Note: the PDK is modified. The flow below ran on IHP SG13G2 with a modified .lib file, in which the cells' delays, pin capacitances and power were randomly rescaled. The results are therefore not those of the original IHP SG13G2. The other PDK files (.lef, .gds, wire RC) are unchanged.

--- config.mk ---
export PLATFORM = ihp-sg13g2
export DESIGN_NAME = ram_arbiter
export DESIGN_NICKNAME = d
export VERILOG_FILES = /design/src/rtl/ram_arbiter.sv
export SDC_FILE = /design/constraint.sdc
export NUM_CORES = 1
export LEC_CHECK = 0
export ABC_AREA = 1
export ABC_CLOCK_PERIOD_IN_PS = 1500
export BUFFER_PORTS_ARGS = -buffer_cell sg13g2_buf_4
export CORE_UTILIZATION = 53
export DETAILED_ROUTE_END_ITERATION = 8
export LIB_FILES = /design/modified/sg13g2_stdcell_typ_1p20V_25C.lib
export PLACE_DENSITY = 0.9
export SETUP_SLACK_MARGIN = 0.3
export SYNTH_ARGS = -nofsm -noshare
export SYNTH_HDL_FRONTEND = slang
export SYNTH_SLANG_ARGS = --single-unit
--- constraint.sdc ---
create_clock -name clk -period 1.5 [get_ports clk]
set_input_delay 0.225 -clock clk [delete_from_list [all_inputs] [get_ports clk]]
set_output_delay 0.225 -clock clk [all_outputs]
set_load 0.05 [all_outputs]
--- src/rtl/ram_arbiter.sv ---
// Two-requester arbiter for the shared data RAM.
// Requester A (CPU) has default priority; requester B (DMA/debug loader) wins
// when A is idle or after B has been refused MAX_WAIT consecutive cycles.
// Pipeline: grant/latch at E0, RAM access during E0..E1, done pulse after E1.
module ram_arbiter #(
  parameter int unsigned ADDR_WIDTH = 10,
  parameter int unsigned DATA_WIDTH = 16,
  parameter int unsigned MAX_WAIT   = 4,
  parameter int unsigned CNT_WIDTH  = 4
) (
  input  logic                  clk,
  input  logic                  reset,
  // Requester A: CPU datapath
  input  logic                  cpuReq,
  input  logic                  cpuWE,
  input  logic [ADDR_WIDTH-1:0] cpuAddress,
  input  logic [DATA_WIDTH-1:0] cpuWriteData,
  output logic                  cpuGnt,
  output logic                  cpuStall,
  output logic                  cpuDone,
  output logic [DATA_WIDTH-1:0] cpuReadData,
  // Requester B: DMA/debug loader
  input  logic                  dmaReq,
  input  logic                  dmaWE,
  input  logic [ADDR_WIDTH-1:0] dmaAddress,
  input  logic [DATA_WIDTH-1:0] dmaWriteData,
  output logic                  dmaGnt,
  output logic                  dmaDone,
  output logic [DATA_WIDTH-1:0] dmaReadData,
  // RAM side (write strobe is gated with ~clk outside this block)
  output logic                  ramWE,
  output logic [ADDR_WIDTH-1:0] ramAddress,
  output logic [DATA_WIDTH-1:0] ramWriteData,
  input  logic [DATA_WIDTH-1:0] ramReadData
);

  localparam logic [CNT_WIDTH-1:0] MaxWaitCnt = CNT_WIDTH'(MAX_WAIT);
  localparam logic [CNT_WIDTH-1:0] CntSat     = '1;

  // Accept stage
  logic                  r_acc_valid;
  logic                  r_acc_owner;  // 1 = DMA
  logic                  r_acc_we;
  logic [ADDR_WIDTH-1:0] r_acc_addr;
  logic [DATA_WIDTH-1:0] r_acc_wdata;

  // Complete stage
  logic                  r_cpu_done;
  logic                  r_dma_done;
  logic [DATA_WIDTH-1:0] r_cpu_rdata;
  logic [DATA_WIDTH-1:0] r_dma_rdata;

  logic [CNT_WIDTH-1:0]  r_starve_cnt;

  logic                  w_force;
  logic                  w_dma_gnt;
  logic                  w_cpu_gnt;

  // Grant selection: B wins if A is idle or B has waited long enough
  always_comb begin
    w_force   = (r_starve_cnt >= MaxWaitCnt);
    w_dma_gnt = dmaReq & (~cpuReq | w_force) & ~reset;
    w_cpu_gnt = cpuReq & ~w_dma_gnt & ~reset;
  end

  assign cpuGnt       = w_cpu_gnt;
  assign dmaGnt       = w_dma_gnt;
  assign cpuStall     = cpuReq & ~w_cpu_gnt;
  assign cpuDone      = r_cpu_done;
  assign dmaDone      = r_dma_done;
  assign cpuReadData  = r_cpu_rdata;
  assign dmaReadData  = r_dma_rdata;
  assign ramAddress   = r_acc_addr;
  assign ramWriteData = r_acc_wdata;
  // Suppressing ramWE during reset prevents a partial write of an aborted access
  assign ramWE        = r_acc_valid & r_acc_we & ~reset;

  // Accept stage: latch the winner's payload; payload holds when nobody wins
  always_ff @(posedge clk) begin
    if (reset) begin
      r_acc_valid <= 1'b0;
      r_acc_owner <= 1'b0;
      r_acc_we    <= 1'b0;
      r_acc_addr  <= '0;
      r_acc_wdata <= '0;
    end else begin
      r_acc_valid <= w_cpu_gnt | w_dma_gnt;
      r_acc_owner <= w_dma_gnt;
      if (w_dma_gnt) begin
        r_acc_we    <= dmaWE;
        r_acc_addr  <= dmaAddress;
        r_acc_wdata <= dmaWriteData;
      end else if (w_cpu_gnt) begin
        r_acc_we    <= cpuWE;
        r_acc_addr  <= cpuAddress;
        r_acc_wdata <= cpuWriteData;
      end
    end
  end

  // Complete stage: done pulse to the owner, capture read data for reads
  always_ff @(posedge clk) begin
    if (reset) begin
      r_cpu_done  <= 1'b0;
      r_dma_done  <= 1'b0;
      r_cpu_rdata <= '0;
      r_dma_rdata <= '0;
    end else begin
      r_cpu_done <= r_acc_valid & ~r_acc_owner;
      r_dma_done <= r_acc_valid & r_acc_owner;
      if (r_acc_valid && !r_acc_we) begin
        if (r_acc_owner) r_dma_rdata <= ramReadData;
        else             r_cpu_rdata <= ramReadData;
      end
    end
  end

  // Starvation counter: counts consecutive refused DMA cycles, saturating
  always_ff @(posedge clk) begin
    if (reset) begin
      r_starve_cnt <= '0;
    end else if (dmaReq && !w_dma_gnt) begin
      r_starve_cnt <= (r_starve_cnt == CntSat) ? r_starve_cnt : r_starve_cnt + 1'b1;
    end else begin
      r_starve_cnt <= '0;
    end
  end

endmodule

--- ihp-sg13g2_excerpts/config.mk ---
# Excerpt of ihp-sg13g2/config.mk
# The design's config.mk overrides what is set with ?=.
export DONT_USE_CELLS += \
sg13g2_lgcp_1 \
sg13g2_sighold \
sg13g2_slgcp_1 \
sg13g2_dfrbp_2
export IO_PLACER_V ?= Metal2
export IO_PLACER_H ?= Metal3
export CORE_MARGIN ?= 17.5
export PLACE_DENSITY ?= 0.65
export MIN_ROUTING_LAYER    ?= Metal2
export MAX_ROUTING_LAYER    ?= Metal5
--- ihp-sg13g2_excerpts/tech.lef ---
# Excerpt of ihp-sg13g2/lef/sg13g2_tech.lef
LAYER Metal1
  TYPE ROUTING ;
  DIRECTION HORIZONTAL ;
  PITCH 0.42 ;
  WIDTH 0.16 ;
END Metal1
LAYER Metal2
  TYPE ROUTING ;
  DIRECTION VERTICAL ;
  PITCH 0.48 ;
  WIDTH 0.20 ;
END Metal2
LAYER Metal3
  TYPE ROUTING ;
  DIRECTION HORIZONTAL ;
  PITCH 0.42 ;
  WIDTH 0.20 ;
END Metal3
LAYER Metal4
  TYPE ROUTING ;
  DIRECTION VERTICAL ;
  PITCH 0.48 ;
  WIDTH 0.20 ;
END Metal4
LAYER Metal5
  TYPE ROUTING ;
  DIRECTION HORIZONTAL ;
  PITCH 0.42 ;
  WIDTH 0.20 ;
END Metal5
# Excerpt of ihp-sg13g2/lef/sg13g2_stdcell.lef
SITE CoreSite
  CLASS CORE ;
  SIZE 0.48 BY 3.78 ;
END CoreSite
--- ihp-sg13g2_excerpts/setRC.tcl ---
# Excerpt of ihp-sg13g2/setRC.tcl
# Resistance in kohm and capacitance in pF, per um of wire. Final timing uses extracted values instead.
set_layer_rc -layer Metal2 -resistance 2.53519E-03 -capacitance 1.69121E-04
set_layer_rc -layer Metal3 -resistance 1.54329E-03 -capacitance 1.82832E-04
set_layer_rc -layer Metal4 -resistance 6.31424E-04 -capacitance 1.66454E-04
set_layer_rc -layer Metal5 -resistance 6.84051E-04 -capacitance 8.57431E-05
set_wire_rc -signal -resistance 2.07259E-03 -capacitance 1.73072E-04
set_wire_rc -clock -resistance 2.48603E-03 -capacitance 1.44812E-04
--- ihp-sg13g2_excerpts/modified/cells.lib ---
/* modified .lib (not the original values) */
/* Excerpt of the modified library that the flow read. It holds, for a selection of cell families,
   the type with the most total area after synthesis (run 1). Some cells of the worst setup path
   after synthesis (run 1) are included. Some of that path's arcs have their delay table, with only
   the index points near the path's slews and loads. The other tables are samples, cut to their
   first index points. Other cells, attributes and tables are omitted. */
/* /design/modified/sg13g2_stdcell_typ_1p20V_25C.lib (modified) */
library (sg13g2_stdcell_typ_1p20V_25C) {
  delay_model : table_lookup;
  capacitive_load_unit (1,pf);
  leakage_power_unit : "1pW";
  time_unit : "1ns";
  voltage_unit : "1V";
  nom_voltage : 1.2;
  power_lut_template (POWER_7x7ds1) {
    variable_1 : input_transition_time;
    variable_2 : total_output_net_capacitance;
  }
  lu_table_template (TIMING_DELAY_7x7ds1) {
    variable_1 : input_net_transition;
    variable_2 : total_output_net_capacitance;
  }
  power_lut_template (passive_POWER_7x1ds1) {
    variable_1 : input_transition_time;
  }
  cell (sg13g2_a21oi_1) {
    area : 9.072;
    cell_leakage_power : 183.163;
    pin (Y) {
      direction : "output";
      function : "!((A1*A2)+B1)";
      internal_power () {
        related_pin : "B1";
        rise_power (POWER_7x7ds1) {
          index_1 ("0.0186, 0.0966, 0.174");
          index_2 ("0.001, 0.0234, 0.039");
          values ( \
            "0.00136696, 0.0016397, 0.00161454", \
            "0.00133073, 0.00148801, 0.00151728", \
            "0.0014246, 0.00144134, 0.00147762" \
          );
        }
      }
    }
    pin (A1) {
      direction : "input";
      capacitance : 0.00283308;
    }
    pin (A2) {
      direction : "input";
      capacitance : 0.00286652;
    }
    pin (B1) {
      direction : "input";
      capacitance : 0.00270559;
    }
  }
  cell (sg13g2_a21oi_2) {
    area : 14.5152;
    pin (Y) {
      direction : "output";
      function : "!((A1*A2)+B1)";
      timing () {
        related_pin : "A1";
        timing_sense : negative_unate;
        timing_type : combinational;
        cell_fall (TIMING_DELAY_7x7ds1) {
          index_1 ("0.0966, 0.174");
          index_2 ("0.001, 0.0468, 0.078");
          values ( \
            "0.0707335, 0.194983, 0.266752", \
            "0.0895385, 0.235863, 0.311765" \
          );
        }
      }
    }
    pin (A1) {
      direction : "input";
      capacitance : 0.00546426;
    }
    pin (A2) {
      direction : "input";
      capacitance : 0.00571546;
    }
    pin (B1) {
      direction : "input";
      capacitance : 0.0053017;
    }
  }
  cell (sg13g2_buf_1) {
    area : 7.2576;
    cell_leakage_power : 105.904;
    pin (X) {
      direction : "output";
      function : "A";
      timing () {
        related_pin : "A";
        timing_sense : positive_unate;
        timing_type : combinational;
        cell_rise (TIMING_DELAY_7x7ds1) {
          index_1 ("0.0186, 0.0966, 0.174");
          index_2 ("0.001, 0.0234, 0.039");
          values ( \
            "0.0457248, 0.10609, 0.14618", \
            "0.0763364, 0.13729, 0.177445", \
            "0.095485, 0.157117, 0.197196" \
          );
        }
      }
    }
    pin (A) {
      direction : "input";
      capacitance : 0.0027387;
    }
  }
  cell (sg13g2_dfrbpq_1) {
    area : 48.9888;
    cell_leakage_power : 684.091;
    pin (Q) {
      direction : "output";
      function : "IQ";
      timing () {
        related_pin : "CLK";
        timing_sense : non_unate;
        timing_type : rising_edge;
        cell_fall (TIMING_DELAY_7x7ds1) {
          index_1 ("0.0186, 0.0966");
          index_2 ("0.001, 0.0234, 0.039");
          values ( \
            "0.163542, 0.221665, 0.258355", \
            "0.203408, 0.261664, 0.298499" \
          );
        }
      }
    }
    pin (CLK) {
      direction : "input";
      capacitance : 0.0025758;
      internal_power () {
        rise_power (passive_POWER_7x1ds1) {
          index_1 ("0.0186, 0.0966, 0.174");
          values ( \
            "0.0079537, 0.00767556, 0.00769457" \
          );
        }
      }
    }
    pin (D) {
      direction : "input";
      capacitance : 0.00132025;
    }
    pin (RESET_B) {
      direction : "input";
      capacitance : 0.00473059;
    }
    ff (IQ,IQN) {
      clear : "RESET_B'";
      clocked_on : "CLK";
      next_state : "D";
    }
  }
  cell (sg13g2_inv_1) {
    area : 5.4432;
    cell_leakage_power : 81.9042;
    pin (Y) {
      direction : "output";
      function : "!(A)";
      timing () {
        related_pin : "A";
        timing_sense : negative_unate;
        timing_type : combinational;
        cell_rise (TIMING_DELAY_7x7ds1) {
          index_1 ("0.0186, 0.0966, 0.174");
          index_2 ("0.001, 0.0234, 0.039");
          values ( \
            "0.0195365, 0.0806521, 0.12173", \
            "0.0378417, 0.12101, 0.163725", \
            "0.0469863, 0.152978, 0.200675" \
          );
        }
      }
    }
    pin (A) {
      direction : "input";
      capacitance : 0.00318287;
    }
  }
  cell (sg13g2_nand2_1) {
    area : 7.2576;
    cell_leakage_power : 68.2463;
    pin (Y) {
      direction : "output";
      function : "!(A*B)";
      timing () {
        related_pin : "A";
        timing_sense : negative_unate;
        timing_type : combinational;
        cell_rise (TIMING_DELAY_7x7ds1) {
          index_1 ("0.0186, 0.0966");
          index_2 ("0.001, 0.0234, 0.039");
          values ( \
            "0.034077, 0.13029, 0.195144", \
            "0.0655584, 0.194269, 0.261437" \
          );
        }
      }
    }
    pin (A) {
      direction : "input";
      capacitance : 0.0031168;
    }
    pin (B) {
      direction : "input";
      capacitance : 0.00321637;
    }
  }
  cell (sg13g2_nor2_1) {
    area : 7.2576;
    cell_leakage_power : 106.142;
    pin (Y) {
      direction : "output";
      function : "!(A+B)";
      timing () {
        related_pin : "B";
        timing_sense : negative_unate;
        timing_type : combinational;
        cell_rise (TIMING_DELAY_7x7ds1) {
          index_1 ("0.0966, 0.174");
          index_2 ("0.039, 0.0648");
          values ( \
            "0.419535, 0.632286", \
            "0.468938, 0.681588" \
          );
        }
      }
    }
    pin (A) {
      direction : "input";
      capacitance : 0.00352719;
    }
    pin (B) {
      direction : "input";
      capacitance : 0.00338611;
    }
  }
  cell (sg13g2_nor2_2) {
    area : 10.8864;
    pin (Y) {
      direction : "output";
      function : "!(A+B)";
      timing () {
        related_pin : "B";
        timing_sense : negative_unate;
        timing_type : combinational;
        cell_rise (TIMING_DELAY_7x7ds1) {
          index_1 ("0.0186, 0.0966");
          index_2 ("0.001, 0.0234");
          values ( \
            "0.0444171, 0.142024", \
            "0.0737664, 0.190536" \
          );
        }
      }
    }
    pin (A) {
      direction : "input";
      capacitance : 0.00673185;
    }
    pin (B) {
      direction : "input";
      capacitance : 0.00650101;
    }
  }
  cell (sg13g2_nor2b_1) {
    area : 9.072;
    pin (Y) {
      direction : "output";
      function : "!(A+!B_N)";
      timing () {
        related_pin : "A";
        timing_sense : negative_unate;
        timing_type : combinational;
        cell_fall (TIMING_DELAY_7x7ds1) {
          index_1 ("0.6408, 1.263");
          index_2 ("0.039, 0.0648");
          values ( \
            "0.512033, 0.657889", \
            "0.708512, 0.908503" \
          );
        }
      }
    }
    pin (A) {
      direction : "input";
      capacitance : 0.00339124;
    }
    pin (B_N) {
      direction : "input";
      capacitance : 0.00262848;
    }
  }
  cell (sg13g2_o21ai_1) {
    area : 9.072;
    cell_leakage_power : 153.234;
    pin (Y) {
      direction : "output";
      function : "!((A1+A2)*B1)";
      timing () {
        related_pin : "A1";
        timing_sense : negative_unate;
        timing_type : combinational;
        cell_rise (TIMING_DELAY_7x7ds1) {
          index_1 ("0.0186, 0.0966, 0.174");
          index_2 ("0.001, 0.0234, 0.039");
          values ( \
            "0.062831, 0.210209, 0.311125", \
            "0.0896274, 0.24067, 0.341852", \
            "0.107051, 0.266739, 0.368291" \
          );
        }
      }
      internal_power () {
        related_pin : "B1";
        rise_power (POWER_7x7ds1) {
          index_1 ("0.0186, 0.0966");
          index_2 ("0.001, 0.0234, 0.039");
          values ( \
            "0.000966638, 0.00125977, 0.00125542", \
            "0.000879099, 0.00112505, 0.00114729" \
          );
        }
      }
    }
    pin (A1) {
      direction : "input";
      capacitance : 0.00289953;
    }
    pin (A2) {
      direction : "input";
      capacitance : 0.00287292;
    }
    pin (B1) {
      direction : "input";
      capacitance : 0.00276028;
    }
  }
  cell (sg13g2_tiehi) {
    area : 7.2576;
    cell_leakage_power : 53.4208;
    pin (L_HI) {
      direction : "output";
      function : "1";
    }
  }
  cell (sg13g2_xnor2_1) {
    area : 14.5152;
    cell_leakage_power : 151.918;
    pin (Y) {
      direction : "output";
      function : "!(A^B)";
      timing () {
        related_pin : "A";
        timing_sense : non_unate;
        timing_type : combinational;
        cell_rise (TIMING_DELAY_7x7ds1) {
          index_1 ("0.0186, 0.0966");
          index_2 ("0.001, 0.0234");
          values ( \
            "0.0462367, 0.158453", \
            "0.0696471, 0.185796" \
          );
        }
      }
    }
    pin (A) {
      direction : "input";
      capacitance : 0.00545314;
    }
    pin (B) {
      direction : "input";
      capacitance : 0.00493566;
    }
  }
}
# results with the modified .lib
Cells and area after synthesis (run 1), for the excerpt's cell types:

Cells by type
* dfrbpq_1: number 67, area of all instances 3282.2 um^2
* a21oi_1: number 75, area of all instances 680.4 um^2
* o21ai_1: number 61, area of all instances 553.4 um^2
* inv_1: number 64, area of all instances 348.4 um^2
* nand2_1: number 28, area of all instances 203.2 um^2
* buf_1: number 13, area of all instances 94.3 um^2
* xnor2_1: number 2, area of all instances 29.0 um^2
* nor2_1: number 3, area of all instances 21.8 um^2
* a21oi_2: number 1, area of all instances 14.5 um^2
* nor2_2: number 1, area of all instances 10.9 um^2
* nor2b_1: number 1, area of all instances 9.1 um^2
* tiehi: number 1, area of all instances 7.3 um^2
* other types (11): number 36, area of all instances 372.0 um^2
* all cells: number 353, area of all instances 5626.5 um^2

Worst setup path after synthesis (run 1), arc by arc:

Ideal clock, no wire load.

* path kind: reg2out
* launch clock arrival: 0.0000 ns

Arc by arc
* dfrbpq_1: timing arc CLK->Q, transitions rise->fall, slew at the input 0.0000 ns, fanout 3, load 0.0217 pF, cell delay 0.2076 ns
* nor2_2: timing arc B->Y, transitions fall->rise, slew at the input 0.0782 ns, fanout 3, load 0.0116 pF, cell delay 0.1198 ns
* a21oi_2: timing arc A1->Y, transitions rise->fall, slew at the input 0.1061 ns, fanout 7, load 0.0207 pF, cell delay 0.1277 ns
* nor2_1: timing arc B->Y, transitions fall->rise, slew at the input 0.0997 ns, fanout 2, load 0.0535 pF, cell delay 0.5409 ns
* nor2b_1: timing arc A->Y, transitions rise->fall, slew at the input 0.6424 ns, fanout 1, load 0.0500 pF, cell delay 0.5748 ns

* arrival: 1.5708 ns
* data required time: 1.2750 ns
* path slack: -0.2958 ns

# results with the modified .lib
==> flow_summary.html, run 1 <==
<table>
<tr><th>Metric</th><th>Value</th></tr>
<tr><th colspan="2">Status</th></tr>
<tr><td>Status</td><td>complete, but fails checks</td></tr>
<tr><td>Violations in the final reports</td><td>max-fanout violations</td></tr>
<tr><th colspan="2">Floorplan</th></tr>
<tr><td>FP Rows</td><td>26</td></tr>
<tr><td>Total die area</td><td>19,050 um2</td></tr>
<tr><td>Total number of tap cells</td><td>0</td></tr>
<tr><td>Die extent in x</td><td>138.0 um</td></tr>
<tr><td>Initial core utilization</td><td>55.73%</td></tr>
<tr><td>Core Region</td><td>10,100 um2</td></tr>
<tr><td>Top-level port count</td><td>138</td></tr>
<tr><td>Y dimension of the die</td><td>138.0 um</td></tr>
<tr><th colspan="2">STA</th></tr>
<tr><td>Number of hold violations in the final report</td><td>0</td></tr>
<tr><td>Worst-Margin Slew</td><td>0.4266 ns</td></tr>
<tr><td>Final cycle utilization of the critical path</td><td>87.24%</td></tr>
<tr><td>Final-report setup violation count</td><td>0</td></tr>
<tr><td>Pins over their fanout limit</td><td>1</td></tr>
<tr><td>Time the worst path needs with I/O delays and setup</td><td>1.309 ns</td></tr>
<tr><td>Setup WS post-layout</td><td>0.1913 ns</td></tr>
<tr><td>Max-slew headroom</td><td>82.99%</td></tr>
<tr><td>Fmax</td><td>0.7641 GHz</td></tr>
<tr><td>Worst Skew</td><td>0.003367 ns</td></tr>
<tr><td>Setup tns final</td><td>0 ns</td></tr>
<tr><td>RSZ-0062 raised after global routing</td><td>yes</td></tr>
<tr><td>Max-slew violation count</td><td>0</td></tr>
<tr><th colspan="2">GRT</th></tr>
<tr><td>Vias in the first global route</td><td>3,125</td></tr>
<tr><td>Overall track demand over capacity in global routing</td><td>10.51%</td></tr>
<tr><td>First-pass GRT wire length</td><td>22,200 um</td></tr>
<tr><td>Pin count of the biggest net entering global routing</td><td>17</td></tr>
<tr><td>Grt ovf</td><td>0</td></tr>
<tr><td>Number of antenna violations at the first check in global routing</td><td>0</td></tr>
<tr><th colspan="2">Synthesis</th></tr>
<tr><td>Syn_area_per_cell</td><td>15.94 um2</td></tr>
<tr><td>Cell types with the highest counts after synthesis</td><td>a21oi_1 (75), dfrbpq_1 (67), inv_1 (64), o21ai_1 (61), nand2_1 (28)</td></tr>
<tr><td>Largest cells by area after synthesis</td><td>dfrbpq_1 (58%), a21oi_1 (12%), o21ai_1 (9.8%)</td></tr>
<tr><td>Most area-hungry cell type in the Yosys netlist</td><td>dfrbpq_1</td></tr>
<tr><td>Most used standard cell by instance count after synthesis</td><td>a21oi_1</td></tr>
<tr><td>Synthesis Warnings</td><td>1</td></tr>
<tr><td>Netlist cell types</td><td>23</td></tr>
<tr><td>Cell area after technology mapping</td><td>5626 um2</td></tr>
<tr><td>Seq cells post-synth</td><td>67</td></tr>
<tr><td>Part of the Yosys area used for sequential elements</td><td>58.34%</td></tr>
<tr><td>Most used flip-flop cell after synthesis</td><td>dfrbpq_1</td></tr>
<tr><td>Post-synthesis cell count</td><td>353</td></tr>
<tr><td>Top-area cell type share of the netlist area</td><td>58.34%</td></tr>
<tr><th colspan="2">Placed design</th></tr>
<tr><td>Setup slack at placement</td><td>0.1930 ns</td></tr>
<tr><td>Total cell area at the placement stage</td><td>8141 um2</td></tr>
<tr><td>Buffers added on ports</td><td>137</td></tr>
<tr><td>Routability-driven placement congestion ratio</td><td>0.6188</td></tr>
<tr><td>HPWL after DPL</td><td>11,290 um</td></tr>
<tr><th colspan="2">Critical path</th></tr>
<tr><td>Element type at the critical path end</td><td>output pin</td></tr>
<tr><td>Startpoint kind of the worst setup timing path</td><td>flip-flop</td></tr>
<tr><td>Beginning of the worst register-to-register path</td><td>r_starve_cnt[2]$_SDFFE_PP0N_</td></tr>
<tr><td>Largest fanout of any net on the critical path</td><td>2</td></tr>
<tr><td>R2R Setup Slk</td><td>0.26 ns</td></tr>
<tr><td>Arrival time at the worst endpoint</td><td>1.08 ns</td></tr>
<tr><td>Endpoint of the lowest-slack register-to-register path</td><td>ramWriteData[3]$_SDFFE_PP0P_</td></tr>
<tr><td>Critical path class</td><td>reg2out</td></tr>
<tr><td>Path depth of the worst reg2reg path</td><td>9</td></tr>
<tr><td>Worst endpoint required time</td><td>1.27 ns</td></tr>
<tr><th colspan="2">Route</th></tr>
<tr><td>Detailed Routing Iterations Pass 1</td><td>4</td></tr>
<tr><td>Detailed-route wire length per cell</td><td>26.55 um</td></tr>
<tr><td>Detail Route Antenna Nets</td><td>0</td></tr>
<tr><td>DR vias/cell</td><td>5.476</td></tr>
<tr><td>Drc violations</td><td>0</td></tr>
<tr><td>Violation count after the first detailed-routing iteration</td><td>296</td></tr>
<tr><td>Final WL</td><td>16,300 um</td></tr>
<tr><td>Via total after detailed routing</td><td>3,362</td></tr>
<tr><th colspan="2">Run</th></tr>
<tr><td>Max Cap Viol</td><td>0</td></tr>
<tr><th colspan="2">Clock network</th></tr>
<tr><td>Number of sinks handled by clock tree synthesis</td><td>67</td></tr>
<tr><td>Buffer type at the clock tree root</td><td>buf_4</td></tr>
<tr><td>Clock tree from TritonCTS</td><td>built</td></tr>
<tr><td>CTS buffer count</td><td>17</td></tr>
<tr><td>Clock latency at the later pin of the worst-skew pair</td><td>0.32 ns</td></tr>
<tr><td>Clock edge transition at the registers on the reported setup and hold paths</td><td>0.03 ns</td></tr>
<tr><td>H-tree depth</td><td>4</td></tr>
<tr><td>Maximum buffer depth of the clock tree</td><td>2</td></tr>
<tr><th colspan="2">Layout</th></tr>
<tr><td>Final design instance area without fill</td><td>8883 um2</td></tr>
<tr><td>Sequential cell area</td><td>3286 um2</td></tr>
<tr><td>Fill cell total of the finished layout</td><td>298</td></tr>
<tr><td>Count of antenna diodes in the layout</td><td>0</td></tr>
<tr><td>Final Core Density</td><td>87.99%</td></tr>
<tr><td>Share of post-route cells with drive strength above 1</td><td>29.32%</td></tr>
<tr><td>Area growth, synth to finish</td><td>57.88%</td></tr>
<tr><td>Area occupied by multi-input gates</td><td>1758 um2</td></tr>
<tr><td>Final nets</td><td>677</td></tr>
<tr><th colspan="2">Power</th></tr>
<tr><td>Total power divided by cell area</td><td>388.5 nW/um2</td></tr>
<tr><td>Maximum ir drop on the vdd rail</td><td>0.006783 V</td></tr>
<tr><td>Static Leakage</td><td>182.0 nW</td></tr>
<tr><th colspan="2">Worst hold path</th></tr>
<tr><td>Hold Path Cell Cnt</td><td>2</td></tr>
<tr><td>Hold path endpoint</td><td>ramWriteData[11]$_SDFFE_PP0P_</td></tr>
<tr><td>Path class of the lowest-slack min-delay path</td><td>in2reg</td></tr>
<tr><td>Min-Delay Startpoint</td><td>reset</td></tr>
</table>
-- how the worst max path moves through the flow --
| stage | cells after the start | slack [ns] | to | startpoint |
|---|---|---|---|---|
| after CTS | 5 | 0.23 | cpuGnt | r_starve_cnt[3]$_SDFFE_PP0N_ |
| after floorplan | 4 | 0.16 | cpuStall | r_starve_cnt[2]$_SDFFE_PP0N_ |
| final | 5 | 0.19 | cpuGnt | r_starve_cnt[3]$_SDFFE_PP0N_ |
| after detailed placement | 7 | 0.19 | ramAddress[5]$_SDFFE_PP0P_ | cpuReq |
| after global routing | 5 | 0.1 | cpuStall | r_starve_cnt[3]$_SDFFE_PP0N_ |
| after global placement | 7 | 0.27 | ramAddress[5]$_SDFFE_PP0P_ | cpuReq |
-- worst max-delay path, cell delays in order, from the launching register on --
cell and delay (ns):
dfrbpq_2 0.20, nor2_2 0.11, a21oi_2 0.11, nor2_2 0.14, buf_2 0.12, buf_8 0.08
-- power by group --
| group | switching, mW | internal (mW) |
|---|---|---|
| clock | 0.540 | 0.487 |
| combinational | 0.394 | 0.150 |
| sequential | 0.0455 | 1.84 |
| total | 0.979 | 2.47 |
-- area by class of cell --
type | instances | area share, %
multi-input combinational | 195 | 19.79
sequential | 67 | 36.99
timing repair buffer | 187 | 27.86
clock buffer | 30 | 5.474
inverter | 67 | 4.330
tie | 68 | 5.556
-- registers in the layout, summed over array words and instances, names as in the netlist --
signal        flops
ramWriteData     16
r_acc_we          1
ramAddress       10
r_acc_valid       1
cpuDone           1
dmaReadData      16
r_acc_owner       1
dmaDone           1
cpuReadData      16
r_starve_cnt      4
-- through the flow --
step	power, mW	cells	hold WS, ns
after floorplan	2.182	419	0.2874
after global placement	2.377	567	0.2959
after detailed placement	2.394	567	0.2997
after CTS	3.420	602	0.06603
after global routing	3.593	614	0.05402
final	3.452	614	0.07460
-- cell usage in the layout, fill, tap and decap left out --
master    count
buf_4       137
a21oi_1      74
tiehi        67
dfrbpq_1     65
inv_1        64
o21ai_1      61
buf_1        52
nand2_1      27
buf_8        21
nand3_1      17
buf_2         6
nand2_2       4
nor2_2        3
a21oi_2       2
xnor2_1       2
nor3_1        2
dfrbpq_2      2
inv_8         1
nor2b_2       1
inv_4         1
nor2_1        1
nand4_1       1
inv_2         1
buf_16        1
tielo         1
-- cell families after synthesis --
kind of cell | count (synthesis) | share of synthesized area, %
xor+xnor | 2 | 0.5160
simple gates | 56 | 8.191
other cells | 2 | 0.2580
compound gates | 137 | 22.19
buf+inv | 89 | 10.51
flops | 67 | 58.34
-- timing repair --
item	CTS	global route
cloned	0	0
resized for setup	7	14
setup buffers	5	12
hold endpoints to repair	0	0
pin swaps	3	6
hold buffers	0	0
setup endpoints to repair	3	26
-- layer usage --
layer   global-route usage (%)  routed length [um]  vias up
Metal3                   14.14                6123      142
Metal4                  0.3653                1078        2
Metal2                   29.59                9073     1569
Metal1                       -                   -     1649
Metal5                       0                  25        -
Power figures use the tool's default switching activity.
==> run 2, diff against run 1 <==
--- a/config.mk
+++ b/config.mk
@@ -8,6 +8,7 @@
 export ABC_AREA = 1
 export ABC_CLOCK_PERIOD_IN_PS = 1500
 export BUFFER_PORTS_ARGS = -buffer_cell sg13g2_buf_4
+export CORE_ASPECT_RATIO = 1.4
 export CORE_UTILIZATION = 53
 export DETAILED_ROUTE_END_ITERATION = 8
 export LIB_FILES = /design/modified/sg13g2_stdcell_typ_1p20V_25C.lib
# results with the modified .lib
==> run 2 against run 1 <==
  * The flow still finishes with violations (max-fanout violations)
  * Non-clock buffer count decreased by 4
  * Power decreased by 1.3%
  * Sequential power about the same
  * Clock skew increased by 0.00069 ns
  * Critical path depth unchanged
  * Maximum frequency increased by 2.2%
  * Worst setup slack improved by 0.028 ns
  * First-iteration DRC count decreased by 48%
  * Count of clock-buffer cells in the layout unchanged
  * Core utilization decreased by 1.1 points
  * Cell count decreased by 0.65%
  * Via count decreased by 6.9%
  * Critical endpoint unchanged
  * Largest power group unchanged
==> flow_summary.html, run 2 (synthesized netlist as in run 1, its figures left out) <==
<table>
<tr><th>Metric</th><th>Value</th></tr>
<tr><th colspan="2">Route</th></tr>
<tr><td>Detail Route Antenna Nets</td><td>0 (unchanged)</td></tr>
<tr><td>Via total after detailed routing</td><td>3,131 (was 3,362)</td></tr>
<tr><td>Detailed Routing Iterations Pass 1</td><td>4 (unchanged)</td></tr>
<tr><td>Violation count after the first detailed-routing iteration</td><td>155 (was 296)</td></tr>
<tr><td>DR vias/cell</td><td>5.133 (was 5.476)</td></tr>
<tr><td>Final WL</td><td>14,520 um (was 16,300 um)</td></tr>
<tr><td>Detailed-route wire length per cell</td><td>23.80 um (was 26.55 um)</td></tr>
<tr><td>Drc violations</td><td>0 (unchanged)</td></tr>
<tr><th colspan="2">GRT</th></tr>
<tr><td>Grt ovf</td><td>0 (unchanged)</td></tr>
<tr><td>Number of antenna violations at the first check in global routing</td><td>0 (unchanged)</td></tr>
<tr><td>Overall track demand over capacity in global routing</td><td>10.65% (was 10.51%)</td></tr>
<tr><td>First-pass GRT wire length</td><td>22,070 um (was 22,200 um)</td></tr>
<tr><td>Pin count of the biggest net entering global routing</td><td>17 (unchanged)</td></tr>
<tr><td>Vias in the first global route</td><td>3,191 (was 3,125)</td></tr>
<tr><th colspan="2">Placed design</th></tr>
<tr><td>Total cell area at the placement stage</td><td>8154 um2 (was 8141 um2)</td></tr>
<tr><td>HPWL after DPL</td><td>11,630 um (was 11,290 um)</td></tr>
<tr><td>Routability-driven placement congestion ratio</td><td>0.6152 (was 0.6188)</td></tr>
<tr><td>Buffers added on ports</td><td>137 (unchanged)</td></tr>
<tr><th colspan="2">Floorplan</th></tr>
<tr><td>Total number of tap cells</td><td>0 (unchanged)</td></tr>
<tr><td>Top-level port count</td><td>138 (unchanged)</td></tr>
<tr><td>Die extent in x</td><td>122.1 um (was 138.0 um)</td></tr>
<tr><td>Initial core utilization</td><td>55.57% (was 55.73%)</td></tr>
<tr><td>Core Region</td><td>10,120 um2 (was 10,100 um2)</td></tr>
<tr><td>FP Rows</td><td>31 (was 26)</td></tr>
<tr><td>Y dimension of the die</td><td>156.9 um (was 138.0 um)</td></tr>
<tr><td>Total die area</td><td>19,160 um2 (was 19,050 um2)</td></tr>
<tr><th colspan="2">Power</th></tr>
<tr><td>Total power divided by cell area</td><td>387.1 nW/um2 (was 388.5 nW/um2)</td></tr>
<tr><td>Combinational share of power</td><td>15.4% (was 15.8%)</td></tr>
<tr><td>Maximum ir drop on the vdd rail</td><td>0.003658 V (was 0.006783 V)</td></tr>
<tr><td>Part of the power in registers</td><td>55.2% (was 54.5%)</td></tr>
<tr><td>Clock Power Share</td><td>29.4% (was 29.7%)</td></tr>
<tr><td>Internal power component</td><td>2.469 mW (was 2.472 mW)</td></tr>
<tr><td>Static Leakage</td><td>180.0 nW (was 182.0 nW)</td></tr>
<tr><td>Sw Pwr</td><td>0.9383 mW (was 0.9793 mW)</td></tr>
<tr><td>Switching part of the total power</td><td>27.54% (was 28.37%)</td></tr>
<tr><td>Final total power</td><td>3.407 mW (was 3.452 mW)</td></tr>
<tr><th colspan="2">Critical path</th></tr>
<tr><td>Startpoint kind of the worst setup timing path</td><td>flip-flop (unchanged)</td></tr>
<tr><td>Beginning of the worst register-to-register path</td><td>r_starve_cnt[2]$_SDFFE_PP0N_ (unchanged)</td></tr>
<tr><td>Endpoint of the lowest-slack register-to-register path</td><td>ramAddress[4]$_SDFFE_PP0P_ (was ramWriteData[3]$_SDFFE_PP0P_)</td></tr>
<tr><td>Arrival time at the worst endpoint</td><td>1.06 ns (was 1.08 ns)</td></tr>
<tr><td>Origin of the worst setup path</td><td>r_starve_cnt[2]$_SDFFE_PP0N_ (was r_starve_cnt[3]$_SDFFE_PP0N_)</td></tr>
<tr><td>R2R Setup Slk</td><td>0.39 ns (was 0.26 ns)</td></tr>
<tr><td>Element type at the critical path end</td><td>output pin (unchanged)</td></tr>
<tr><td>Critical path class</td><td>reg2out (unchanged)</td></tr>
<tr><td>Worst endpoint required time</td><td>1.27 ns (about the same)</td></tr>
<tr><td>Crit path capture</td><td>cpuGnt (unchanged)</td></tr>
<tr><td>Path depth of the worst reg2reg path</td><td>8 (was 9)</td></tr>
<tr><td>Largest fanout of any net on the critical path</td><td>3 (was 2)</td></tr>
<tr><th colspan="2">Layout</th></tr>
<tr><td>Fill cell total of the finished layout</td><td>347 (was 298)</td></tr>
<tr><td>Area growth, synth to finish</td><td>56.43% (was 57.88%)</td></tr>
<tr><td>Share of post-route cells with drive strength above 1</td><td>29.67% (was 29.32%)</td></tr>
<tr><td>Area occupied by multi-input gates</td><td>1749 um2 (was 1758 um2)</td></tr>
<tr><td>Sequential cell area</td><td>3286 um2 (unchanged)</td></tr>
<tr><td>Final design instance area without fill</td><td>8802 um2 (was 8883 um2)</td></tr>
<tr><td>Count of antenna diodes in the layout</td><td>0 (unchanged)</td></tr>
<tr><td>Most common cell after layout, fill and taps aside</td><td>buf_4 (unchanged)</td></tr>
<tr><td>Leading cell types in the layout, fill and taps excluded</td><td>buf_4 (140), a21oi_1 (75), tiehi (67) (was buf_4 (137), a21oi_1 (74), tiehi (67))</td></tr>
<tr><td>Final nets</td><td>673 (was 677)</td></tr>
<tr><th colspan="2">Clock network</th></tr>
<tr><td>Buffer type at the clock tree root</td><td>buf_4 (unchanged)</td></tr>
<tr><td>Clock latency at the later pin of the worst-skew pair</td><td>0.33 ns (was 0.32 ns)</td></tr>
<tr><td>Number of buffers inserted by hold repair at cts</td><td>0 (unchanged)</td></tr>
<tr><td>H-tree depth</td><td>4 (unchanged)</td></tr>
<tr><td>Clock edge transition at the registers on the reported setup and hold paths</td><td>0.03 ns (about the same)</td></tr>
<tr><td>CTS buffer count</td><td>17 (unchanged)</td></tr>
<tr><td>Number of sinks handled by clock tree synthesis</td><td>67 (unchanged)</td></tr>
<tr><td>Maximum buffer depth of the clock tree</td><td>2 (unchanged)</td></tr>
<tr><td>Clock tree from TritonCTS</td><td>built (unchanged)</td></tr>
<tr><th colspan="2">STA</th></tr>
<tr><td>Final-report setup violation count</td><td>0 (unchanged)</td></tr>
<tr><td>Time the worst path needs with I/O delays and setup</td><td>1.281 ns (was 1.309 ns)</td></tr>
<tr><td>Worst Skew</td><td>0.004056 ns (was 0.003367 ns)</td></tr>
<tr><td>Pins over their fanout limit</td><td>1 (unchanged)</td></tr>
<tr><td>Setup tns final</td><td>0 ns (unchanged)</td></tr>
<tr><td>Max-slew violation count</td><td>0 (unchanged)</td></tr>
<tr><td>RSZ-0062 raised after global routing</td><td>yes (unchanged)</td></tr>
<tr><td>Fmax</td><td>0.7808 GHz (was 0.7641 GHz)</td></tr>
<tr><td>Final cycle utilization of the critical path</td><td>85.38% (was 87.24%)</td></tr>
<tr><td>Worst-Margin Slew</td><td>0.3344 ns (was 0.4266 ns)</td></tr>
<tr><td>Number of hold violations in the final report</td><td>0 (unchanged)</td></tr>
<tr><td>Max-slew headroom</td><td>86.66% (was 82.99%)</td></tr>
<tr><th colspan="2">Status</th></tr>
<tr><td>Status</td><td>complete, but fails checks (unchanged)</td></tr>
<tr><td>Violations in the final reports</td><td>max-fanout violations (unchanged)</td></tr>
<tr><th colspan="2">Run</th></tr>
<tr><td>Max Cap Viol</td><td>0 (unchanged)</td></tr>
<tr><th colspan="2">Worst hold path</th></tr>
<tr><td>Path class of the lowest-slack min-delay path</td><td>in2reg (unchanged)</td></tr>
</table>
-- run 2: cell count changes in the layout (fill, tap and decap cells not counted) --
| cell | before | now |
|---|---|---|
| nor2_1 | 1 | 2 |
| buf_4 | 137 | 140 |
| nor2_2 | 3 | 2 |
| a21oi_2 | 2 | 1 |
| buf_8 | 21 | 19 |
| buf_2 | 6 | 9 |
| buf_16 | 1 | 0 |
| a21oi_1 | 74 | 75 |
| buf_1 | 52 | 45 |
-- run 2: layer usage --
layer | GRT usage (%) | wire, um | share of wire (%)
Metal2 | 27.80 | 7935 | 55
Metal3 | 15.90 | 6127 | 42
Metal5 | 0 | 0 | 0
Metal4 | 0.1205 | 453 | 3.1
-- run 2: area by class of cell --
type | count | share of cell area, %
sequential | 67 | 37.33
timing repair buffer | 183 | 27.29
multi-input combinational | 195 | 19.87
tie | 68 | 5.607
clock buffer | 30 | 5.525
inverter | 67 | 4.370
-- run 2: worst min-delay path by stage --
stage / start / to / slack (ns) / cells after the start
4_1_cts: reset / ramWriteData[1]$_SDFFE_PP0P_ / 0.07 / 2
2_1_floorplan: r_acc_owner$_SDFF_PP0_ / cpuDone$_SDFF_PP0_ / 0.29 / 1
3_5_place_dp: dmaReadData[7]$_SDFFE_PP0P_ / dmaReadData[7]$_SDFFE_PP0P_ / 0.30 / 2
3_3_place_gp: cpuReadData[10]$_SDFFE_PP0P_ / cpuReadData[10]$_SDFFE_PP0P_ / 0.29 / 2
6_report: reset / ramWriteData[1]$_SDFFE_PP0P_ / 0.08 / 2
5_1_grt: reset / ramWriteData[1]$_SDFFE_PP0P_ / 0.06 / 2
-- run 2: through the flow --
stage	std cells	hold slack (ns)	util [%]	setup slack, ns
6_report	610	0.08079	86.94	0.2193
4_1_cts	608	0.07332	86.40	0.2217
3_5_place_dp	569	0.3034	80.54	0.2009
3_3_place_gp	569	0.2949	80.54	0.2588
5_1_grt	610	0.05826	86.94	0.1345
2_1_floorplan	419	0.2874	-	0.1619
-- run 2: timing repair --
action / in CTS / in global routing
resized for setup: 4 / 9
pin swaps: 6 / 4
endpoints found under the hold margin: 0 / 0
setup endpoints to repair: 17 / 36
setup buffers: 9 / 2
-- run 2: worst max-delay path: stages, from the launching register on --
cell	delay [ns]
dfrbpq_2	0.21
nor2_2	0.10
a21oi_2	0.10
nor2_2	0.13
buf_2	0.11
buf_8	0.08
-- run 2: power groups by stage --
stage               clock, mW  combinational [mW]  sequential, mW
floorplan                   0               0.143            2.04
global placement            0               0.488            1.89
detailed placement          0               0.502            1.90
CTS                      1.02               0.515            1.88
global route             1.11               0.570            1.89
finish                   1.00               0.524            1.88
==> run 3, diff against run 2 <==
--- a/config.mk
+++ b/config.mk
@@ -5,14 +5,14 @@
 export SDC_FILE = /design/constraint.sdc
 export NUM_CORES = 1
 export LEC_CHECK = 0
-export ABC_AREA = 1
+export ABC_AREA = 0
 export ABC_CLOCK_PERIOD_IN_PS = 1500
 export BUFFER_PORTS_ARGS = -buffer_cell sg13g2_buf_4
 export CORE_ASPECT_RATIO = 1.4
-export CORE_UTILIZATION = 53
+export CORE_UTILIZATION = 50
 export DETAILED_ROUTE_END_ITERATION = 8
 export LIB_FILES = /design/modified/sg13g2_stdcell_typ_1p20V_25C.lib
-export PLACE_DENSITY = 0.9
+export PLACE_DENSITY = 0.85
 export SETUP_SLACK_MARGIN = 0.3
 export SYNTH_ARGS = -nofsm -noshare
 export SYNTH_HDL_FRONTEND = slang
# results with the modified .lib
==> run 3 against run 2 <==
  * The flow still finishes with violations (max-fanout violations)
  * Largest power group unchanged
  * Count of clock-buffer cells in the layout did not move
  * Core utilization fell by 6.8 points
  * Worst setup slack got worse by 0.0068 ns
==> flow_summary.html, run 3 <==
<table>
<tr><th>Metric</th><th>Value</th></tr>
<tr><th colspan="2">Floorplan</th></tr>
<tr><td>Total die area</td><td>20,520 um2 (was 19,160 um2)</td></tr>
<tr><td>Die extent in x</td><td>126.2 um (was 122.1 um)</td></tr>
<tr><td>FP Rows</td><td>33 (was 31)</td></tr>
<tr><td>Top-level port count</td><td>138 (unchanged)</td></tr>
<tr><td>Total number of tap cells</td><td>0 (unchanged)</td></tr>
<tr><td>Y dimension of the die</td><td>162.6 um (was 156.9 um)</td></tr>
<tr><td>Core Region</td><td>11,320 um2 (was 10,120 um2)</td></tr>
<tr><td>Initial core utilization</td><td>51.42% (was 55.57%)</td></tr>
<tr><th colspan="2">Layout</th></tr>
<tr><td>Count of antenna diodes in the layout</td><td>0 (unchanged)</td></tr>
<tr><td>Final nets</td><td>661 (was 673)</td></tr>
<tr><td>Leading cell types in the layout, fill and taps excluded</td><td>buf_4 (138), tiehi (67), dfrbpq_1 (66) (was buf_4 (140), a21oi_1 (75), tiehi (67))</td></tr>
<tr><td>Area occupied by multi-input gates</td><td>2199 um2 (was 1749 um2)</td></tr>
<tr><td>Final design instance area without fill</td><td>9065 um2 (was 8802 um2)</td></tr>
<tr><td>Area growth, synth to finish</td><td>55.78% (was 56.43%)</td></tr>
<tr><td>Sequential cell area</td><td>3284 um2 (was 3286 um2)</td></tr>
<tr><td>Final Core Density</td><td>80.10% (was 86.94%)</td></tr>
<tr><td>Fill cell total of the finished layout</td><td>472 (was 347)</td></tr>
<tr><td>Share of post-route cells with drive strength above 1</td><td>30.10% (was 29.67%)</td></tr>
<tr><td>Non-filler instance count after layout</td><td>598 (was 610)</td></tr>
<tr><td>Most common cell after layout, fill and taps aside</td><td>buf_4 (unchanged)</td></tr>
<tr><th colspan="2">Clock network</th></tr>
<tr><td>Clock tree from TritonCTS</td><td>built (unchanged)</td></tr>
<tr><td>CTS buffer count</td><td>17 (unchanged)</td></tr>
<tr><td>Maximum buffer depth of the clock tree</td><td>2 (unchanged)</td></tr>
<tr><td>Number of buffers inserted by hold repair at cts</td><td>0 (unchanged)</td></tr>
<tr><td>Clock edge transition at the registers on the reported setup and hold paths</td><td>0.03 ns (about the same)</td></tr>
<tr><td>H-tree depth</td><td>4 (unchanged)</td></tr>
<tr><td>Buffer type at the clock tree root</td><td>buf_4 (unchanged)</td></tr>
<tr><td>Clock latency at the later pin of the worst-skew pair</td><td>0.32 ns (was 0.33 ns)</td></tr>
<tr><td>Number of sinks handled by clock tree synthesis</td><td>67 (unchanged)</td></tr>
<tr><th colspan="2">Critical path</th></tr>
<tr><td>Path depth of the worst reg2reg path</td><td>12 (was 8)</td></tr>
<tr><td>Startpoint kind of the worst setup timing path</td><td>flip-flop (unchanged)</td></tr>
<tr><td>Worst endpoint required time</td><td>1.68 ns (was 1.27 ns)</td></tr>
<tr><td>Endpoint of the lowest-slack register-to-register path</td><td>cpuDone$_SDFF_PP0_ (was ramAddress[4]$_SDFFE_PP0P_)</td></tr>
<tr><td>R2R Setup Slk</td><td>0.21 ns (was 0.39 ns)</td></tr>
<tr><td>Beginning of the worst register-to-register path</td><td>r_acc_valid$_SDFF_PP0_ (was r_starve_cnt[2]$_SDFFE_PP0N_)</td></tr>
<tr><td>Element type at the critical path end</td><td>flip-flop (was output pin)</td></tr>
<tr><td>Critical path's slowest cell</td><td>dfrbpq_2 (unchanged)</td></tr>
<tr><td>Critical path cell sequence</td><td>nor2b_2, buf_1, buf_1, buf_1, buf_2, buf_2, buf_1, buf_1, buf_1, buf_1, buf_2, nor2b_1 (was nor2_2, a21oi_2, nor2_2, buf_2, buf_8)</td></tr>
<tr><td>Largest fanout of any net on the critical path</td><td>4 (was 3)</td></tr>
<tr><td>Critical path class</td><td>reg2reg (was reg2out)</td></tr>
<tr><td>Most frequent CP cell</td><td>buf_1 (was nor2_2)</td></tr>
<tr><td>Arrival time at the worst endpoint</td><td>1.47 ns (was 1.06 ns)</td></tr>
<tr><td>Largest stage delay on the critical path</td><td>0.21 ns (about the same)</td></tr>
<tr><th colspan="2">GRT</th></tr>
<tr><td>First-pass GRT wire length</td><td>22,050 um (was 22,070 um)</td></tr>
<tr><td>Number of antenna violations at the first check in global routing</td><td>0 (unchanged)</td></tr>
<tr><td>Grt ovf</td><td>0 (unchanged)</td></tr>
<tr><td>Highest-utilization routing layer at the global route stage</td><td>Metal2 (unchanged)</td></tr>
<tr><td>Vias in the first global route</td><td>3,258 (was 3,191)</td></tr>
<tr><td>Grt Metal4 use</td><td>0% (was 0.1205%)</td></tr>
<tr><td>Overall track demand over capacity in global routing</td><td>9.915% (was 10.65%)</td></tr>
<tr><td>GRT Metal2 Usage</td><td>25.71% (was 27.80%)</td></tr>
<tr><td>Pin count of the biggest net entering global routing</td><td>17 (unchanged)</td></tr>
<tr><td>Metal3 Track Usage GR</td><td>15.20% (was 15.90%)</td></tr>
<tr><th colspan="2">STA</th></tr>
<tr><td>Pins over their fanout limit</td><td>1 (unchanged)</td></tr>
<tr><td>Final cycle utilization of the critical path</td><td>85.84% (was 85.38%)</td></tr>
<tr><td>Worst-Margin Slew</td><td>0.3514 ns (was 0.3344 ns)</td></tr>
<tr><td>Max-slew violation count</td><td>0 (unchanged)</td></tr>
<tr><td>Setup WS post-layout</td><td>0.2125 ns (was 0.2193 ns)</td></tr>
<tr><td>Fmax</td><td>0.7767 GHz (was 0.7808 GHz)</td></tr>
<tr><td>Max-slew headroom</td><td>85.98% (was 86.66%)</td></tr>
<tr><td>Final-report setup violation count</td><td>0 (unchanged)</td></tr>
<tr><td>Worst Skew</td><td>0.003282 ns (was 0.004056 ns)</td></tr>
<tr><td>Time the worst path needs with I/O delays and setup</td><td>1.288 ns (was 1.281 ns)</td></tr>
<tr><td>Number of hold violations in the final report</td><td>0 (unchanged)</td></tr>
<tr><td>Setup tns final</td><td>0 ns (unchanged)</td></tr>
<tr><td>RSZ-0062 raised after global routing</td><td>yes (unchanged)</td></tr>
<tr><td>Worst-case hold slack</td><td>0.08507 ns (was 0.08079 ns)</td></tr>
<tr><th colspan="2">Route</th></tr>
<tr><td>Detailed-route wire length per cell</td><td>24.27 um (was 23.80 um)</td></tr>
<tr><td>DR vias/cell</td><td>5.333 (was 5.133)</td></tr>
<tr><td>Final WL</td><td>14,510 um (was 14,520 um)</td></tr>
<tr><td>Detail Route Antenna Nets</td><td>0 (unchanged)</td></tr>
<tr><td>Violation count after the first detailed-routing iteration</td><td>177 (was 155)</td></tr>
<tr><td>Drc violations</td><td>0 (unchanged)</td></tr>
<tr><td>Detailed Routing Iterations Pass 1</td><td>4 (unchanged)</td></tr>
<tr><td>Via total after detailed routing</td><td>3,189 (was 3,131)</td></tr>
<tr><th colspan="2">Worst hold path</th></tr>
<tr><td>Hold path endpoint</td><td>ramAddress[5]$_SDFFE_PP0P_ (was ramWriteData[1]$_SDFFE_PP0P_)</td></tr>
<tr><td>Hold Path Cell Cnt</td><td>2 (unchanged)</td></tr>
<tr><td>Path class of the lowest-slack min-delay path</td><td>in2reg (unchanged)</td></tr>
<tr><td>Min-Delay Startpoint</td><td>reset (unchanged)</td></tr>
<tr><th colspan="2">Synthesis</th></tr>
<tr><td>Synthesis Warnings</td><td>1 (unchanged)</td></tr>
<tr><td>Netlist cell types</td><td>25 (was 23)</td></tr>
<tr><td>Post-synthesis cell count</td><td>329 (was 353)</td></tr>
<tr><td>Most used standard cell by instance count after synthesis</td><td>dfrbpq_1 (was a21oi_1)</td></tr>
<tr><td>Cell types with the highest counts after synthesis</td><td>dfrbpq_1 (67), o21ai_1 (43), a21oi_1 (34), nor2_1 (32), nand2b_1 (28) (was a21oi_1 (75), dfrbpq_1 (67), inv_1 (64), o21ai_1 (61), nand2_1 (28))</td></tr>
<tr><td>Syn_area_per_cell</td><td>17.69 um2 (was 15.94 um2)</td></tr>
<tr><td>Largest cells by area after synthesis</td><td>dfrbpq_1 (56%), a221oi_1 (6.7%), o21ai_1 (6.7%) (was dfrbpq_1 (58%), a21oi_1 (12%), o21ai_1 (9.8%))</td></tr>
<tr><td>Seq cells post-synth</td><td>67 (unchanged)</td></tr>
<tr><td>Cell area after technology mapping</td><td>5819 um2 (was 5626 um2)</td></tr>
<tr><td>Most area-hungry cell type in the Yosys netlist</td><td>dfrbpq_1 (unchanged)</td></tr>
<tr><td>Part of the Yosys area used for sequential elements</td><td>56.41% (was 58.34%)</td></tr>
<tr><td>Top-area cell type share of the netlist area</td><td>56.41% (was 58.34%)</td></tr>
<tr><td>Most used flip-flop cell after synthesis</td><td>dfrbpq_1 (unchanged)</td></tr>
<tr><th colspan="2">Placed design</th></tr>
<tr><td>Buffers added on ports</td><td>137 (unchanged)</td></tr>
<tr><td>Routability-driven placement congestion ratio</td><td>0.5860 (was 0.6152)</td></tr>
<tr><td>Number of placed instances with taps included</td><td>547 (was 569)</td></tr>
<tr><td>HPWL after DPL</td><td>11,430 um (was 11,630 um)</td></tr>
<tr><td>Total cell area at the placement stage</td><td>8315 um2 (was 8154 um2)</td></tr>
<tr><td>Setup slack at placement</td><td>0.2507 ns (was 0.2009 ns)</td></tr>
<tr><th colspan="2">Power</th></tr>
<tr><td>Final total power</td><td>3.401 mW (was 3.407 mW)</td></tr>
<tr><td>Total power divided by cell area</td><td>375.1 nW/um2 (was 387.1 nW/um2)</td></tr>
<tr><td>Maximum ir drop on the vdd rail</td><td>0.003087 V (was 0.003658 V)</td></tr>
<tr><td>Static Leakage</td><td>224.6 nW (was 180.0 nW)</td></tr>
<tr><th colspan="2">Status</th></tr>
<tr><td>Violations in the final reports</td><td>max-fanout violations (unchanged)</td></tr>
<tr><td>Status</td><td>complete, but fails checks (unchanged)</td></tr>
<tr><th colspan="2">Run</th></tr>
<tr><td>Max Cap Viol</td><td>0 (unchanged)</td></tr>
</table>
run 3: worst max-delay path, delay by kind of cell, from the launching register on:
family / cells / cell delay [ns]
buffers and inverters: 10 / 0.66
flip-flops: 1 / 0.21
AND/OR/NAND/NOR: 2 / 0.29
run 3: where the power goes:
part           total (mW)  internal [mW]  switching [mW]
clock                1.01          0.486           0.519
sequential           1.86           1.82          0.0428
combinational       0.531          0.163           0.367
run 3: cells by family after synthesis:
| family | share of synthesized area, % |
|---|---|
| other cells | 0.2495 |
| flops | 56.41 |
| buf+inv | 5.831 |
| compound gates | 18.96 |
| xor+xnor | 0.2495 |
| simple gates | 18.30 |
run 3: worst max path at each step:
| stage | slack [ns] | end | from | depth (start not counted) |
|---|---|---|---|---|
| 4_1_cts | 0.22 | cpuGnt | r_starve_cnt[2]$_SDFFE_PP0N_ | 4 |
| 3_3_place_gp | 0.34 | ramAddress[8]$_SDFFE_PP0P_ | dmaReq | 6 |
| 2_1_floorplan | 0.37 | cpuStall | r_starve_cnt[3]$_SDFFE_PP0N_ | 4 |
| 5_1_grt | 0.12 | cpuDone$_SDFF_PP0_ | r_acc_valid$_SDFF_PP0_ | 12 |
| 6_report | 0.21 | cpuDone$_SDFF_PP0_ | r_acc_valid$_SDFF_PP0_ | 12 |
| 3_5_place_dp | 0.25 | ramWriteData[10]$_SDFFE_PP0P_ | dmaReq | 6 |
run 3: per-layer routing:
layer | wire, um | up-vias
Metal1 | - | 1679
Metal2 | 7632 | 1454
Metal3 | 6535 | 56
Metal4 | 345 | 0
Metal5 | 0 | -
run 3: final cells by class:
type                    count  area share [%]
tie cells                  68           5.444
clock buffers              30           5.364
flip-flops and latches     67           36.23
inverters                   3          0.1801
multi-input cells         225           24.26
repair buffers            205           28.52
run 3: timing repair:
action,CTS,global route
pin swaps,3,8
setup endpoints to repair,5,45
resized for setup,8,14
setup buffers,15,6
